## src/rtl/pss_timing_tracker.sv

```systemverilog
// PSS peak qualifier: search/verify/locked tracking of SSB periodicity with
// flywheel over missed peaks, SSB strobe and measured period error.
module pss_timing_tracker #(
  parameter int unsigned SSB_PERIOD  = 38400,
  parameter int unsigned TOLERANCE   = 2,
  parameter int unsigned CONFIRM_CNT = 3,
  parameter int unsigned MISS_LIMIT  = 2,
  parameter int unsigned CNT_DW      = $clog2(SSB_PERIOD + TOLERANCE + 1)
) (
  input  logic                     clk_i,
  input  logic                     reset_ni,
  input  logic                     s_axis_in_tvalid,
  input  logic                     peak_detected_i,
  output logic                     locked_o,
  output logic [1:0]               state_o,
  output logic                     ssb_start_o,
  output logic                     ssb_flywheel_o,
  output logic signed [CNT_DW:0]   period_err_o,
  output logic                     period_err_valid_o,
  output logic [CNT_DW-1:0]        sample_cnt_o
);

  localparam int unsigned ERR_W  = CNT_DW + 1;
  localparam int unsigned CONF_W = $clog2(CONFIRM_CNT + 1);
  localparam int unsigned MISS_W = $clog2(MISS_LIMIT + 1);

  localparam logic [CNT_DW-1:0] WIN_LO  = CNT_DW'(SSB_PERIOD - TOLERANCE);
  localparam logic [CNT_DW-1:0] WIN_HI  = CNT_DW'(SSB_PERIOD + TOLERANCE);
  localparam logic [CNT_DW-1:0] CNT_TOL = CNT_DW'(TOLERANCE);
  localparam logic [CNT_DW-1:0] CNT_MAX = '1;

  typedef enum logic [1:0] {
    ST_SEARCH = 2'd0,
    ST_VERIFY = 2'd1,
    ST_LOCKED = 2'd2
  } state_e;

  state_e             state_q, state_d;
  logic [CNT_DW-1:0]  cnt_q, cnt_d;
  logic [CONF_W-1:0]  confirm_q, confirm_d;
  logic [MISS_W-1:0]  miss_q, miss_d;
  logic               locked_q, locked_d;
  logic               ssb_start_q, ssb_start_d;
  logic               ssb_fly_q, ssb_fly_d;
  logic [ERR_W-1:0]   err_q, err_d;
  logic               err_valid_q, err_valid_d;

  logic               in_win;
  logic               timeout;
  logic [CNT_DW-1:0]  cnt_inc;
  logic [CONF_W-1:0]  confirm_inc;
  logic [MISS_W-1:0]  miss_inc;
  logic [ERR_W-1:0]   err_meas;

  // Peak qualification, flywheel and counter control.
  always_comb begin
    in_win      = (cnt_q >= WIN_LO) && (cnt_q <= WIN_HI);
    timeout     = s_axis_in_tvalid && !peak_detected_i && (cnt_q == WIN_HI);
    cnt_inc     = (cnt_q == CNT_MAX) ? cnt_q : cnt_q + CNT_DW'(1);
    confirm_inc = confirm_q + CONF_W'(1);
    miss_inc    = miss_q + MISS_W'(1);
    err_meas    = ERR_W'(cnt_q) - ERR_W'(SSB_PERIOD);

    state_d     = state_q;
    cnt_d       = s_axis_in_tvalid ? cnt_inc : cnt_q;
    confirm_d   = confirm_q;
    miss_d      = miss_q;
    ssb_start_d = 1'b0;
    ssb_fly_d   = 1'b0;
    err_d       = err_q;
    err_valid_d = 1'b0;

    unique case (state_q)
      ST_SEARCH: begin
        if (peak_detected_i) begin
          state_d   = ST_VERIFY;
          cnt_d     = '0;
          confirm_d = CONF_W'(1);
        end
      end
      ST_VERIFY: begin
        if (peak_detected_i) begin
          cnt_d = '0;
          if (in_win) begin
            confirm_d   = confirm_inc;
            err_d       = err_meas;
            err_valid_d = 1'b1;
            if (confirm_inc == CONF_W'(CONFIRM_CNT)) begin
              state_d     = ST_LOCKED;
              miss_d      = '0;
              ssb_start_d = 1'b1;
            end
          end else begin
            // Out-of-window peak restarts verification from itself.
            confirm_d = CONF_W'(1);
          end
        end else if (timeout) begin
          state_d   = ST_SEARCH;
          confirm_d = '0;
        end
      end
      ST_LOCKED: begin
        if (peak_detected_i && in_win) begin
          cnt_d       = '0;
          miss_d      = '0;
          ssb_start_d = 1'b1;
          err_d       = err_meas;
          err_valid_d = 1'b1;
        end else if (timeout) begin
          // Virtual anchor at SSB_PERIOD: this sample is TOLERANCE past it.
          cnt_d = CNT_TOL;
          if (miss_inc == MISS_W'(MISS_LIMIT)) begin
            state_d   = ST_SEARCH;
            miss_d    = '0;
            confirm_d = '0;
          end else begin
            miss_d      = miss_inc;
            ssb_start_d = 1'b1;
            ssb_fly_d   = 1'b1;
          end
        end
      end
      default: begin
        state_d   = ST_SEARCH;
        cnt_d     = '0;
        confirm_d = '0;
        miss_d    = '0;
      end
    endcase

    locked_d = (state_d == ST_LOCKED);
  end

  always_ff @(posedge clk_i or negedge reset_ni) begin
    if (!reset_ni) begin
      state_q     <= ST_SEARCH;
      cnt_q       <= '0;
      confirm_q   <= '0;
      miss_q      <= '0;
      locked_q    <= 1'b0;
      ssb_start_q <= 1'b0;
      ssb_fly_q   <= 1'b0;
      err_q       <= '0;
      err_valid_q <= 1'b0;
    end else begin
      state_q     <= state_d;
      cnt_q       <= cnt_d;
      confirm_q   <= confirm_d;
      miss_q      <= miss_d;
      locked_q    <= locked_d;
      ssb_start_q <= ssb_start_d;
      ssb_fly_q   <= ssb_fly_d;
      err_q       <= err_d;
      err_valid_q <= err_valid_d;
    end
  end

  assign locked_o           = locked_q;
  assign state_o            = state_q;
  assign ssb_start_o        = ssb_start_q;
  assign ssb_flywheel_o     = ssb_fly_q;
  assign period_err_o       = err_q;
  assign period_err_valid_o = err_valid_q;
  assign sample_cnt_o       = cnt_q;

endmodule

```

## config.mk

```make
export PLATFORM = asap7
export DESIGN_NAME = pss_timing_tracker
export DESIGN_NICKNAME = d
export VERILOG_FILES = /design/src/rtl/pss_timing_tracker.sv
export SDC_FILE = /design/constraint.sdc
export NUM_CORES = 1
export LEC_CHECK = 0
export ABC_AREA = 1
export BUFFER_PORTS_ARGS = -buffer_cell BUFx2_ASAP7_75t_R
export CAP_MARGIN = 20
export CORE_AREA = 1 1 9.3 9.5
export CORNER = TC
export DETAILED_ROUTE_END_ITERATION = 16
export DIE_AREA = 0 0 10.3 10.5
export GPL_ROUTABILITY_DRIVEN = 0
export PLACE_DENSITY = 0.84
export SYNTH_ARGS = -nofsm -noshare
export SYNTH_HDL_FRONTEND = slang
export SYNTH_SLANG_ARGS = --single-unit
export TNS_END_PERCENT = 30
```

## constraint.sdc

```tcl
# times in ps, capacitances in fF
create_clock -name clk_i -period 390 [get_ports clk_i]
set_input_delay 19.5 -clock clk_i [delete_from_list [all_inputs] [get_ports clk_i]]
set_output_delay 19.5 -clock clk_i [all_outputs]
set_load 1 [all_outputs]
```

# ---- Yosys cells after proc, flatten, opt, wreduce, memory -nomap -nowiden
# Index checks and enable logic that the tools add are counted.
dict set report op_classes {
  addsub 4
  magnitude_cmp 2
  n_eq_ne 17
  muxes 47
  bitwise_logic 1
  n_reduce_logical 11
}
# cell n
set ops {}
lappend ops {{16-bit two-way mux} 5}
lappend ops {{17-bit two-way mux} 3}
lappend ops {{2-bit two-way mux} 21}
lappend ops {{17-bit case mux with 2 select lines} 1}
lappend ops {{16-bit == test, second input constant} 2}
lappend ops {{16-bit case mux with 2 select lines} 1}
lappend ops {{2-bit case mux with 3 select lines} 3}
lappend ops {{16-bit by 16-bit subtractor with 17-bit output, second input constant} 1}
lappend ops {{16-bit by 1-bit adder with 16-bit output, second input constant} 1}
lappend ops {{16-bit >= comparator, second input constant} 1}
lappend ops {{16-bit less-or-equal comparator, second input constant} 1}
lappend ops {{2-bit inequality test, second input constant} 8}
lappend ops {{1-bit two-way mux} 11}
lappend ops {{5-bit AND reduction} 2}
lappend ops {{2-bit == test, second input constant} 4}
lappend ops {{3-bit inequality test, second input constant} 2}
lappend ops {{2-bit by 1-bit adder with 2-bit output, second input constant} 2}
lappend ops {{1-bit logical AND} 4}
lappend ops {{1-bit case mux with 2 select lines} 2}
lappend ops {{4-bit AND reduction} 1}
lappend ops {{2-bit by 1-bit == test with 1-bit output, second input constant} 1}
lappend ops {{2-bit logical NOT} 1}
lappend ops {{2-bit nonzero test} 1}
lappend ops {{2-bit OR reduction} 1}
lappend ops {{2 further kinds} 2}
dict set report word_totals {
  ff_bits 43
  inputBits 4
  out_inout_bits 39
}

# ---- Logic depth before layout (Yosys ltp)
# Gate-level depths: netlist (run 1).
dict set report depth {
  word_depth 7
  ltp_mapped 13
  mapped_depth_nobuf 12
}

# ---- Worst setup path before layout (run 1)
# Ideal clock, no wire load.
dict set report synth_timing {
  path_kind {register -> register}
  from {reg cnt_q[9] (netlist: sample_cnt_o[9])}
  to {reg err_q[10] (netlist: period_err_o[10])}
  arrival_time_ps 331.6
  required_time_ps 364.2
  setup_slack_ps 32.6
  stages_incl_launch_ff 13
  n_path_buf 2
  synth_period_minus_slack_ps 357.4
  path_cell_list {DFFASRHQNx1 -> NOR2x2 -> NAND2x2 -> INVx2 -> NAND2x1 -> NOR2x1 -> OAI21x1 -> NOR2x2 -> OAI21x1 -> BUFx6f -> NOR2x2 -> BUFx12f -> AOI21x1}
}
dict set report synth_between {
  elab_chain_len 5
}
# element line
set synth_rtl {}
lappend synth_rtl {{from (decl)} 39} ;# logic [CNT_DW-1:0] cnt_q, cnt_d;
lappend synth_rtl {{from (signal assigned)} 147} ;# cnt_q <= cnt_d;
lappend synth_rtl {{16-bit >= comparator or 16-bit less-or-equal comparator (tied branches)} 57} ;# in_win = (cnt_q >= WIN_LO) && (cnt_q <= WIN_HI);
lappend synth_rtl {{1-bit logical AND} 57}
lappend synth_rtl {{1-bit logical AND} 103} ;# if (peak_detected_i && in_win) begin
lappend synth_rtl {{2-bit inequality test (no line)} -}
lappend synth_rtl {{4-bit AND reduction (no line)} -}
lappend synth_rtl {{to (signal assigned)} 153} ;# err_q <= err_d;
lappend synth_rtl {{to (decl)} 45} ;# logic [ERR_W-1:0] err_q, err_d;
# Parallel ways exist; a longest one is shown, timed or not. The select of a mux whose other input is x is not followed.
# A chain may end at the register's enable or synchronous reset.

# ---- Final worst setup path (run 1)
dict set report layout_timing {
  from {reg cnt_q[10] (netlist: sample_cnt_o[10])}
  to {reg err_q[1] (netlist: period_err_o[1])}
}
dict set report layout_between {
  elab_chain_len 5
}
# element line
set layout_rtl {}
lappend layout_rtl {{16-bit >= comparator or 16-bit less-or-equal comparator (tied branches)} 57}
lappend layout_rtl {{1-bit logical AND (*)} 57}
lappend layout_rtl {{1-bit logical AND} 103}
lappend layout_rtl {{2-bit inequality test (no line)} -}
lappend layout_rtl {{4-bit AND reduction (no line) (*)} -}
# Every way passes the cells marked *; elsewhere a longest branch is shown, timed or not.

==> metrics, run 1 <==
first-pass GRT wire length=1033 um; Die Area=108.2 um^2; share of layout cells above drive strength 1=0.2398; Crit Path Class=reg2reg; internal power=0.0001133 W; # placed instances=418; io pins=43; Cell Count, Final, Fillers Out=429; crit end category=flip-flop; drt first pass iters=4; fmax=2651 MHz; #FFs+latches synth=42; final-report max-slew violation count=0; Rel. slew slack=0.4306; H-tree levels=2; commonest non-fill, non-tap cell in the layout=INVx1; Clock transition at path regs=43 ps; Worst EP arrival=413 ps; Max-Cap Viols=0; I/O Buffers=42; gr ovfl total=0; CP Launch Type=flip-flop; Yosys warnings=1; Site Rows=31; syn_area_per_cell=0.1328 um^2; final period utilization=0.9671; clock sink count=42; final core occ=0.6420; antenna-violating nets left=0; vias in the first global route=2302; combinational power share=0.140; Fill cells=395; die width=10.30 um; top cell type's share of synthesized area=0.4176; Iteration-0 DRC Markers=65; Post-Route WL=605 um; clk_skew=6.898 ps; Hold Vio Cnt, Final=0; CTS tree=done; post-DP HPWL=487.6 um; Power Dens Cells=4075 nW/um^2; Worst Tran Pin Value=182.2 ps; Residual DRC=0; switching fraction of total power=0.3734; chip height=10.50 um; most frequent cells in the layout=51 x INVx1, 49 x BUFx2, 43 x NOR2x1, 42 x DFFASRHQNx1, 42 x TIEHIx1; DR WL/cell=1.410 um; total track usage=0.07216; placed cell areas=43.43 um^2; Yosys cell types=28; Leakage Power=35.34 nW; Critical Path RT=426 ps; largest net degree at the start of global routing=43; worst min path class=in2async; VDD IR-drop max=1458 uV; sequential share of the synthesized area=0.4176; Cells after Synth=287; Psw=0.00006755 W; post-synthesis cell area=38.13 um^2; unrepaired setup endpoints after global routing=false; Starting Density=0.5513; Clock Path Buffers=2; drt via density=5.688; post-layout net count=370; Worst Path Max Fanout=17; total CTS buffers=5; Vias=2440; design area=44.40 um^2; ranking of synthesized cells by area=DFFASRHQNx1 42%, NOR2x1 9.9%, NAND2x1 7.6%; Setup TNS=0 ps; status=finished, final reports clean; Clock Power Share=0.363; Flop pwr share=0.498; n_diodes=0; Core Area=69.15 um^2; area leader, netlist=DFFASRHQNx1; cts repair resizes=0; Root Buffer=BUFx2; Layout area overhead=16.44%; Final setup viols=0; clock period minus worst slack=377.2 ps; Clock Latency Late Sink=58 ps
==> synth_stat cells <==
cell type	number
AOI22x1	1
AND4x1	2
NOR2x2	3
INVx3	3
TIEHIx1	1
NAND2x2	2
OR3x1	2
OAI22x1	2
INVx2	3
BUFx6f	1
AND2x2	8
OA21x2	4
BUFx4f	2
AO21x1	6
BUFx3	1
NAND2x1	33
BUFx2	11
XNOR2x2	1
NOR2x1	43
INVx1	51
AOI21x1	24
DFFASRHQNx1	42
XOR2x2	9
OAI21x1	16
AND3x1	7
BUFx12f	1
AOI211x1	1
NAND3x1	7
==> layout make-up <==
class                           count  area, um^2  share of cell area
Tap cell                           62       1.808             0.04072
Multi-Input combinational cell    171       18.01              0.4056
Timing Repair Buffer               47       3.528             0.07947
Sequential cell                    42       15.92              0.3586
Tie cell                           42       1.837             0.04138
Clock buffer                        5      0.3645            0.008210
Clock inverter                      3      0.3062            0.006897
Inverter                           57       2.624             0.05911
==> cell families after synthesis <==
| group | after synthesis | synth area share |
|---|---|---|
| AO/OA/AOI/OAI | 54 | 0.1629 |
| XOR/XNOR | 10 | 0.04207 |
| buffers and inverters | 73 | 0.1090 |
| flip-flops | 42 | 0.4176 |
| other | 1 | 0.001147 |
| AND/OR/NAND/NOR | 107 | 0.2673 |
==> flip-flops by register name, indices dropped and copies added (netlist names) <==
register	count
locked_o	1
period_err_valid_o	1
miss_q	2
sample_cnt_o	16
ssb_flywheel_o	1
period_err_o	17
confirm_q	2
ssb_start_o	1
state_o	1
==> worst paths after layout <==
kind	start	endpoint	slack [ps]	depth (start not counted)
worst min register to register	miss_q[1]	miss_q[1]	54	1
worst max register to register	sample_cnt_o[10]	period_err_o[1]	13	11
worst max-delay path	sample_cnt_o[10]	period_err_o[1]	13	11
worst min-delay path	reset_ni	period_err_o[13]	5	2
max in group asynchronous	reset_ni	sample_cnt_o[0]	342	2
min in group clk_i	s_axis_in_tvalid	sample_cnt_o[13]	5	4
==> routing by layer <==
metal | wire length, um | part of all wire | vias up | global-route usage
M2 | 231 | 0.38 | 1319 | 0.1557
M6 | 0 | 0 | 0 | 0
M3 | 313 | 0.52 | 114 | 0.1553
M4 | 43 | 0.071 | 27 | 0.02131
M5 | 17 | 0.028 | 0 | 0.01794
M7 | 0 | 0 | - | 0
M1 | - | - | 980 | -
==> critical path, cell delays in order (launching register included) <==
cell and delay (ps):
DFFASRHQNx1 93, NOR2x2 31, NAND2x2 25, INVx2 11
NAND2x1 13, NOR2x1 18, OAI21x1 27, NOR2x2 29
OAI21x1 26, BUFx3 50, NAND2x1 20, OAI21x1 10
==> power groups by stage <==
stage / logic, W / clock network (W) / registers, W
CTS: 0.0000253 / 0.0000670 / 0.0000901
detailed placement: 0.0000249 / 0 / 0.0000935
global placement: 0.0000248 / 0 / 0.0000936
global route: 0.0000268 / 0.0000704 / 0.0000903
floorplan: 0.0000207 / 0 / 0.0000926
finish: 0.0000252 / 0.0000656 / 0.0000901
==> metrics by stage <==
step	hold WS [ps]	power [W]	worst slack [ps]
after floorplan	-1.663	0.0001134	32.62
after global placement	56.39	0.0001183	21.71
after detailed placement	57.01	0.0001184	14.79
after CTS	4.911	0.0001824	8.104
after global routing	4.881	0.0001875	0.9702
final	4.721	0.0001809	12.81
==> repair_timing <==
action	4_1_cts	5_1_grt
endpoints found under the hold margin	43	0
endpoints found under the setup margin	0	2
hold buffers	2	0
setup buffers	0	1
Power figures use the tool's default switching activity.
==> run 2: changes to the inputs <==
==> constraint.sdc (replaced) <==
# times in ps, capacitances in fF
create_clock -name clk_i -period 390 [get_ports clk_i]
set_input_delay 78 -clock clk_i [delete_from_list [all_inputs] [get_ports clk_i]]
set_output_delay 78 -clock clk_i [all_outputs]
set_load 1 [all_outputs]
==> metrics, run 2 (synthesis results as in run 1) <==
status=finished, final reports clean; Starting Density=0.5513 (unchanged); Clock transition at path regs=43 ps (about the same); hold-fix buffers at CTS=0 (-2); vias in the first global route=2297 (-0.22%); Setup TNS=0 ps (unchanged); Hold Vio Cnt, Final=0 (unchanged); pre-CTS setup slack=14.79 ps (unchanged); antenna-violating nets left=0 (unchanged); Post-Route WL=608 um (+0.50%); total track usage=0.07197 (-0.0001970); worst r2r src=sample_cnt_o[10]; drt first pass iters=2 (-2); Worst Setup SP=sample_cnt_o[10]; Worst Path Max Fanout=17 (unchanged); Max-Cap Viols=0 (unchanged); drt via density=5.768 (+1.4%); io pins=43 (unchanged); commonest non-fill, non-tap cell in the layout=INVx1; Site Rows=31 (unchanged); Rel. slew slack=0.4285 (-0.002063); final period utilization=0.9675 (about the same); reg2reg end=period_err_o[1]; post-layout net count=368 (-0.54%); Crit Path Class=reg2reg; Clock Latency Late Sink=58 ps (about the same); VDD IR-drop max=1482 uV (+1.6%); clk_skew=6.931 ps (+0.03334 ps); H-tree levels=2 (unchanged); clock sink count=42 (unchanged); post-DP HPWL=487.6 um (unchanged); worst min path class=in2async; clock period minus worst slack=377.3 ps (+0.1213 ps); Setup Fix Bufs, Post-CTS=0 (unchanged); CP Launch Type=flip-flop; die width=10.30 um (unchanged); Worst EP arrival=413 ps (about the same); largest net degree at the start of global routing=43 (unchanged); Power Dens Cells=4093 nW/um^2 (+0.44%); Worst Tran Pin Value=182.9 ps (+0.6600 ps); Worst setup endpoint=period_err_o[1]; DR WL/cell=1.424 um (+0.97%); Layout area overhead=16.06%; final worst setup slack=12.69 ps (-0.1213 ps); Critical Path RT=426 ps (about the same); worst reg2reg path depth=11 (unchanged); Largest register FFs=17 (unchanged); crit end category=flip-flop; unrepaired setup endpoints after global routing=false; Root Buffer=BUFx2; Vias=2463 (+0.94%); final-report max-slew violation count=0 (unchanged); gr ovfl total=0 (unchanged); CTS tree=done; most frequent cells in the layout=51 x INVx1, 47 x BUFx2, 43 x NOR2x1, 42 x DFFASRHQNx1, 42 x TIEHIx1; cts repair resizes=0 (unchanged); Final setup viols=0 (unchanged); Clock Path Buffers=2 (unchanged); Core Area=69.15 um^2 (unchanged); first-pass GRT wire length=1029 um (-0.39%); fmax=2650 MHz (about the same); I/O Buffers=42 (unchanged); M2 wire length=230 um (-0.43%); R2R Setup Slk=13 ps (about the same); M3 Wirelength=311 um (-0.64%); share of layout cells above drive strength 1=0.2356 (-0.004166); M4 wire len=47 um (+9.3%); Leakage Power=35.20 nW (-0.39%); n_diodes=0 (unchanged); chip height=10.50 um (unchanged); Iteration-0 DRC Markers=55 (-15%); Die Area=108.2 um^2 (unchanged); total CTS buffers=5 (unchanged); Residual DRC=0 (unchanged)
[run 2: cell types whose count changed in the layout (fill, tap and decap cells not counted)]
cell and change:
BUFx2 -2
[run 2: power breakdown]
part | switching (W) | total [W] | internal (W)
Combinational | 0.0000172 | 0.0000249 | 0.00000772
Sequential | 0.00000279 | 0.0000901 | 0.0000873
Clock | 0.0000480 | 0.0000661 | 0.0000181
Total | 0.0000680 | 0.000181 | 0.000113
[run 2: worst min path at each step]
stage	start	to	slack [ps]	cells after the start
2_1_floorplan	miss_q[1]	miss_q[1]	53	1
3_3_place_gp	miss_q[1]	miss_q[1]	56	1
3_5_place_dp	miss_q[1]	miss_q[1]	57	1
4_1_cts	reset_ni	locked_o	50	1
5_1_grt	reset_ni	period_err_o[13]	52	1
6_report	reset_ni	period_err_o[13]	48	1
[run 2: area by class of cell]
type | instances | area, um^2
multi-input combinational | 171 | 18.01
timing repair buffer | 45 | 3.383
tie | 42 | 1.837
clock buffer | 5 | 0.3645
inverter | 57 | 2.624
sequential | 42 | 15.92
tap | 62 | 1.808
fill | 397 | 24.90
clock inverter | 3 | 0.3062
[run 2: through the flow]
step / cells / hold WS [ps] / util / power [W] / instance area [um^2]
2_1_floorplan: 328 / 53.44 / - / 0.0001134 / 39.92
3_3_place_gp: 418 / 56.39 / 0.6281 / 0.0001183 / 43.43
3_5_place_dp: 418 / 57.01 / 0.6281 / 0.0001184 / 43.43
4_1_cts: 426 / 50.27 / 0.6378 / 0.0001821 / 44.10
5_1_grt: 427 / 51.81 / 0.6399 / 0.0001872 / 44.25
6_report: 427 / 47.95 / 0.6399 / 0.0001811 / 44.25
[run 2: critical path, stage by stage (launching register included)]
cell,delay [ps]
DFFASRHQNx1,93
NOR2x2,31
NAND2x2,25
INVx2,11
NAND2x1,13
NOR2x1,18
OAI21x1,27
NOR2x2,29
OAI21x1,26
BUFx3,50
NAND2x1,19
OAI21x1,10
[run 2: per-layer routing]
metal | vias up | GRT usage | share of wire
M1 | 976 | - | -
M2 | 1332 | 0.1554 | 0.38
M3 | 128 | 0.1547 | 0.51
M4 | 27 | 0.02057 | 0.077
M5 | 0 | 0.01872 | 0.030
M6 | 0 | 0 | 0
M7 | - | 0 | 0
==> run 3: changes to the inputs <==
ABC_AREA = default   (was 1)
CORE_AREA = 1 1 9 9.2   (was 1 1 9.3 9.5)
DIE_AREA = 0 0 10 10.2   (was 0 0 10.3 10.5)
==> metrics, run 3 <==
drt first pass iters=2 (unchanged); Max-Cap Viols=0 (unchanged); final period utilization=0.9445 (-0.02291); Worst Tran Pin Value=185.1 ps (+2.254 ps); Yosys warnings=1 (unchanged); Critical Path RT=444 ps (+18 ps); largest net degree at the start of global routing=43 (unchanged); share of layout cells above drive strength 1=0.2904 (+0.05480); n_diodes=0 (unchanged); Power Dens Cells=11990 nW/um^2 (+190%); simple-gate portion of the synthesized area=0.2284 (-0.03887); Crit Path Class=reg2reg; most used cell, CP=OR5x1; Site Rows=30 (-3.2%); io pins=43 (unchanged); CP Launch Type=flip-flop; cell at the slowest stage of the critical path=DFFASRHQNx1; first-pass GRT wire length=1064 um (+3.4%); sequential share of the synthesized area=0.4486 (+0.03105); clk_skew=6.625 ps (-0.3066 ps); post-synthesis cell area=35.49 um^2 (-6.9%); crit-path leading delay family=simple AND/OR/NAND/NOR gates; antenna-violating nets left=0 (unchanged); Starting Density=0.5519 (+0.0005874); clock period minus worst slack=368.4 ps (-8.936 ps); total CTS buffers=5 (unchanged); Residual DRC=0 (unchanged); Power Total=0.0005008 W (+180%); post-synthesis async set-or-reset flop share=1.000 (unchanged); Synth Flop Type=DFFASRHQNx1; unrepaired setup endpoints after global routing=false; ranking of synthesized cells by area=DFFASRHQNx1 45%, INVx1 5.7%, AOI21x1 5.3%; Die Area=102.0 um^2 (-5.7%); Cells after Synth=257 (-10%); hold-fix buffers at CTS=0 (unchanged); #FFs+latches synth=42 (unchanged); Final setup viols=0 (unchanged); crit end category=flip-flop; Vias=2535 (+2.9%); drt via density=6.434 (+12%); area leader, netlist=DFFASRHQNx1; Iteration-0 DRC Markers=74 (+35%); die width=10 um (-2.9%); Leakage Power=31.05 nW (-12%); max incr delay on CP=85 ps (-8 ps); Yosys cell types=33 (+18%); Core Area=64.30 um^2 (-7.0%); Largest register FFs=17 (unchanged); cts repair resizes=0 (unchanged); cell with the most instances after synthesis=INVx1; CTS tree=done; DR WL/cell=1.655 um (+16%); adder-cell share of the synthesized area=0 (unchanged); clock sink count=42 (unchanged); Clock Latency Late Sink=58 ps (about the same); most frequent cells in the layout=47 x BUFx2, 46 x INVx1, 42 x DFFASRHQNx1, 42 x TIEHIx1, 19 x AND3x1; list of most frequent post-synthesis cells=46 x INVx1, 42 x DFFASRHQNx1, 19 x AND3x1, 18 x BUFx2, 16 x AOI21x1; commonest non-fill, non-tap cell in the layout=BUFx2; Setup TNS=0 ps (unchanged); Setup Fix Bufs, Post-CTS=0 (unchanged); post-DP HPWL=492.1 um (+0.92%); chip height=10.20 um (-2.9%); Clock Path Buffers=2 (unchanged); VDD IR-drop max=3000 uV (+100%); Rel. slew slack=0.4215 (-0.007043); Worst EP arrival=422 ps (+9 ps); Hold Vio Cnt, Final=0 (unchanged); vias in the first global route=2346 (+2.1%); total track usage=0.08105 (+0.009086); worst min path class=in2async; worst-path cell chain=OR5x1, OR5x1, OAI22x1, OA211x2, AND3x1, BUFx3, AOI21x1; top cell type's share of synthesized area=0.4486 (+0.03105); final-report max-slew violation count=0 (unchanged); fmax=2715 MHz (+2.4%); post-layout net count=337 (-8.4%); status=finished, final reports clean; Layout area overhead=17.67%; post-synthesis xor/xnor area fraction=0.03164 (-0.01043); Post-Route WL=652 um (+7.2%); H-tree levels=2 (unchanged); Buf/Inv on CP=1 (-1); gr ovfl total=0 (unchanged); Clock transition at path regs=45 ps (+2 ps); Root Buffer=BUFx2; syn_area_per_cell=0.1381 um^2 (+3.9%); Worst Path Max Fanout=12 (-5); largest family of logic cells by synthesized area=simple AND/OR/NAND/NOR gates; I/O Buffers=42 (unchanged); compound-cell area share of the yosys netlist=0.1767 (+0.01376)
run 3: cell types whose count changed after synthesis, sizes merged, moves of 7 or more:
cell,before,now
NOR2,46,8
NAND2,35,12
OAI21,16,3
AND3,7,19
INV,57,48
XOR2,9,0
AOI21,24,16
OR5,0,8
AND4,2,9
OR3,2,9
run 3: metal layers:
metal,track usage,wire (um),up-vias
M1,-,-,965
M2,0.1733,221,1368
M3,0.1684,330,178
M4,0.02845,79,24
M5,0.02485,20,0
M6,0,0,0
M7,0,0,-
run 3: kinds of logic after synthesis:
logic type	count (synthesis)
xor+xnor	7
compound gates	52
flops	42
buf+inv	70
other cells	1
simple gates	85
run 3: per-stage QoR:
step / setup slack [ps] / cell area (um^2) / hold WS (ps) / utilization / cells
final: 21.63 / 41.76 / 48.71 / 0.6494 / 394
after global routing: 14.04 / 41.76 / 50.91 / 0.6494 / 394
after CTS: 23.07 / 41.76 / 50.04 / 0.6494 / 394
after detailed placement: 34.45 / 40.90 / 59.00 / 0.6361 / 386
after global placement: 40.55 / 40.90 / 58.56 / 0.6361 / 386
after floorplan: 43.42 / 37.28 / 56.18 / - / 298
run 3: worst reg2reg max path, stage delays in order (launching register included):
cell	delay (ps)
DFFASRHQNx1	85
OR5x1	70
OR5x1	55
OAI22x1	19
OA211x2	48
AND3x1	31
BUFx3	36
AOI21x1	19
run 3: path summary, 6_finish.rpt:
check | start | endpoint | slack, ps | cells after the start
max in group asynchronous | reset_ni | locked_o | 299 | 1
min reg2reg | period_err_o[12] | period_err_o[12] | 56 | 1
min | reset_ni | sample_cnt_o[11] | 49 | 1
max reg2reg | sample_cnt_o[5] | period_err_o[7] | 22 | 7
max | sample_cnt_o[5] | period_err_o[7] | 22 | 7
min in group clk_i | peak_detected_i | sample_cnt_o[1] | 52 | 3
run 3: layout make-up:
class                   instances  area (um^2)
clock inverters                 3       0.4957
tie cells                      42        1.837
multi-input cells             144        15.50
well taps                      60        1.750
flip-flops and latches         42        15.92
repair buffers                 50        3.762
fillers                       363        22.54
inverters                      48        2.129
clock buffers                   5       0.3645
run 3: where the power goes:
| part | total, W | switching [W] | internal, W |
|---|---|---|---|
| Combinational | 0.000237 | 0.000118 | 0.000118 |
| Sequential | 0.000199 | 0.0000373 | 0.000162 |
| Clock | 0.0000649 | 0.0000473 | 0.0000177 |
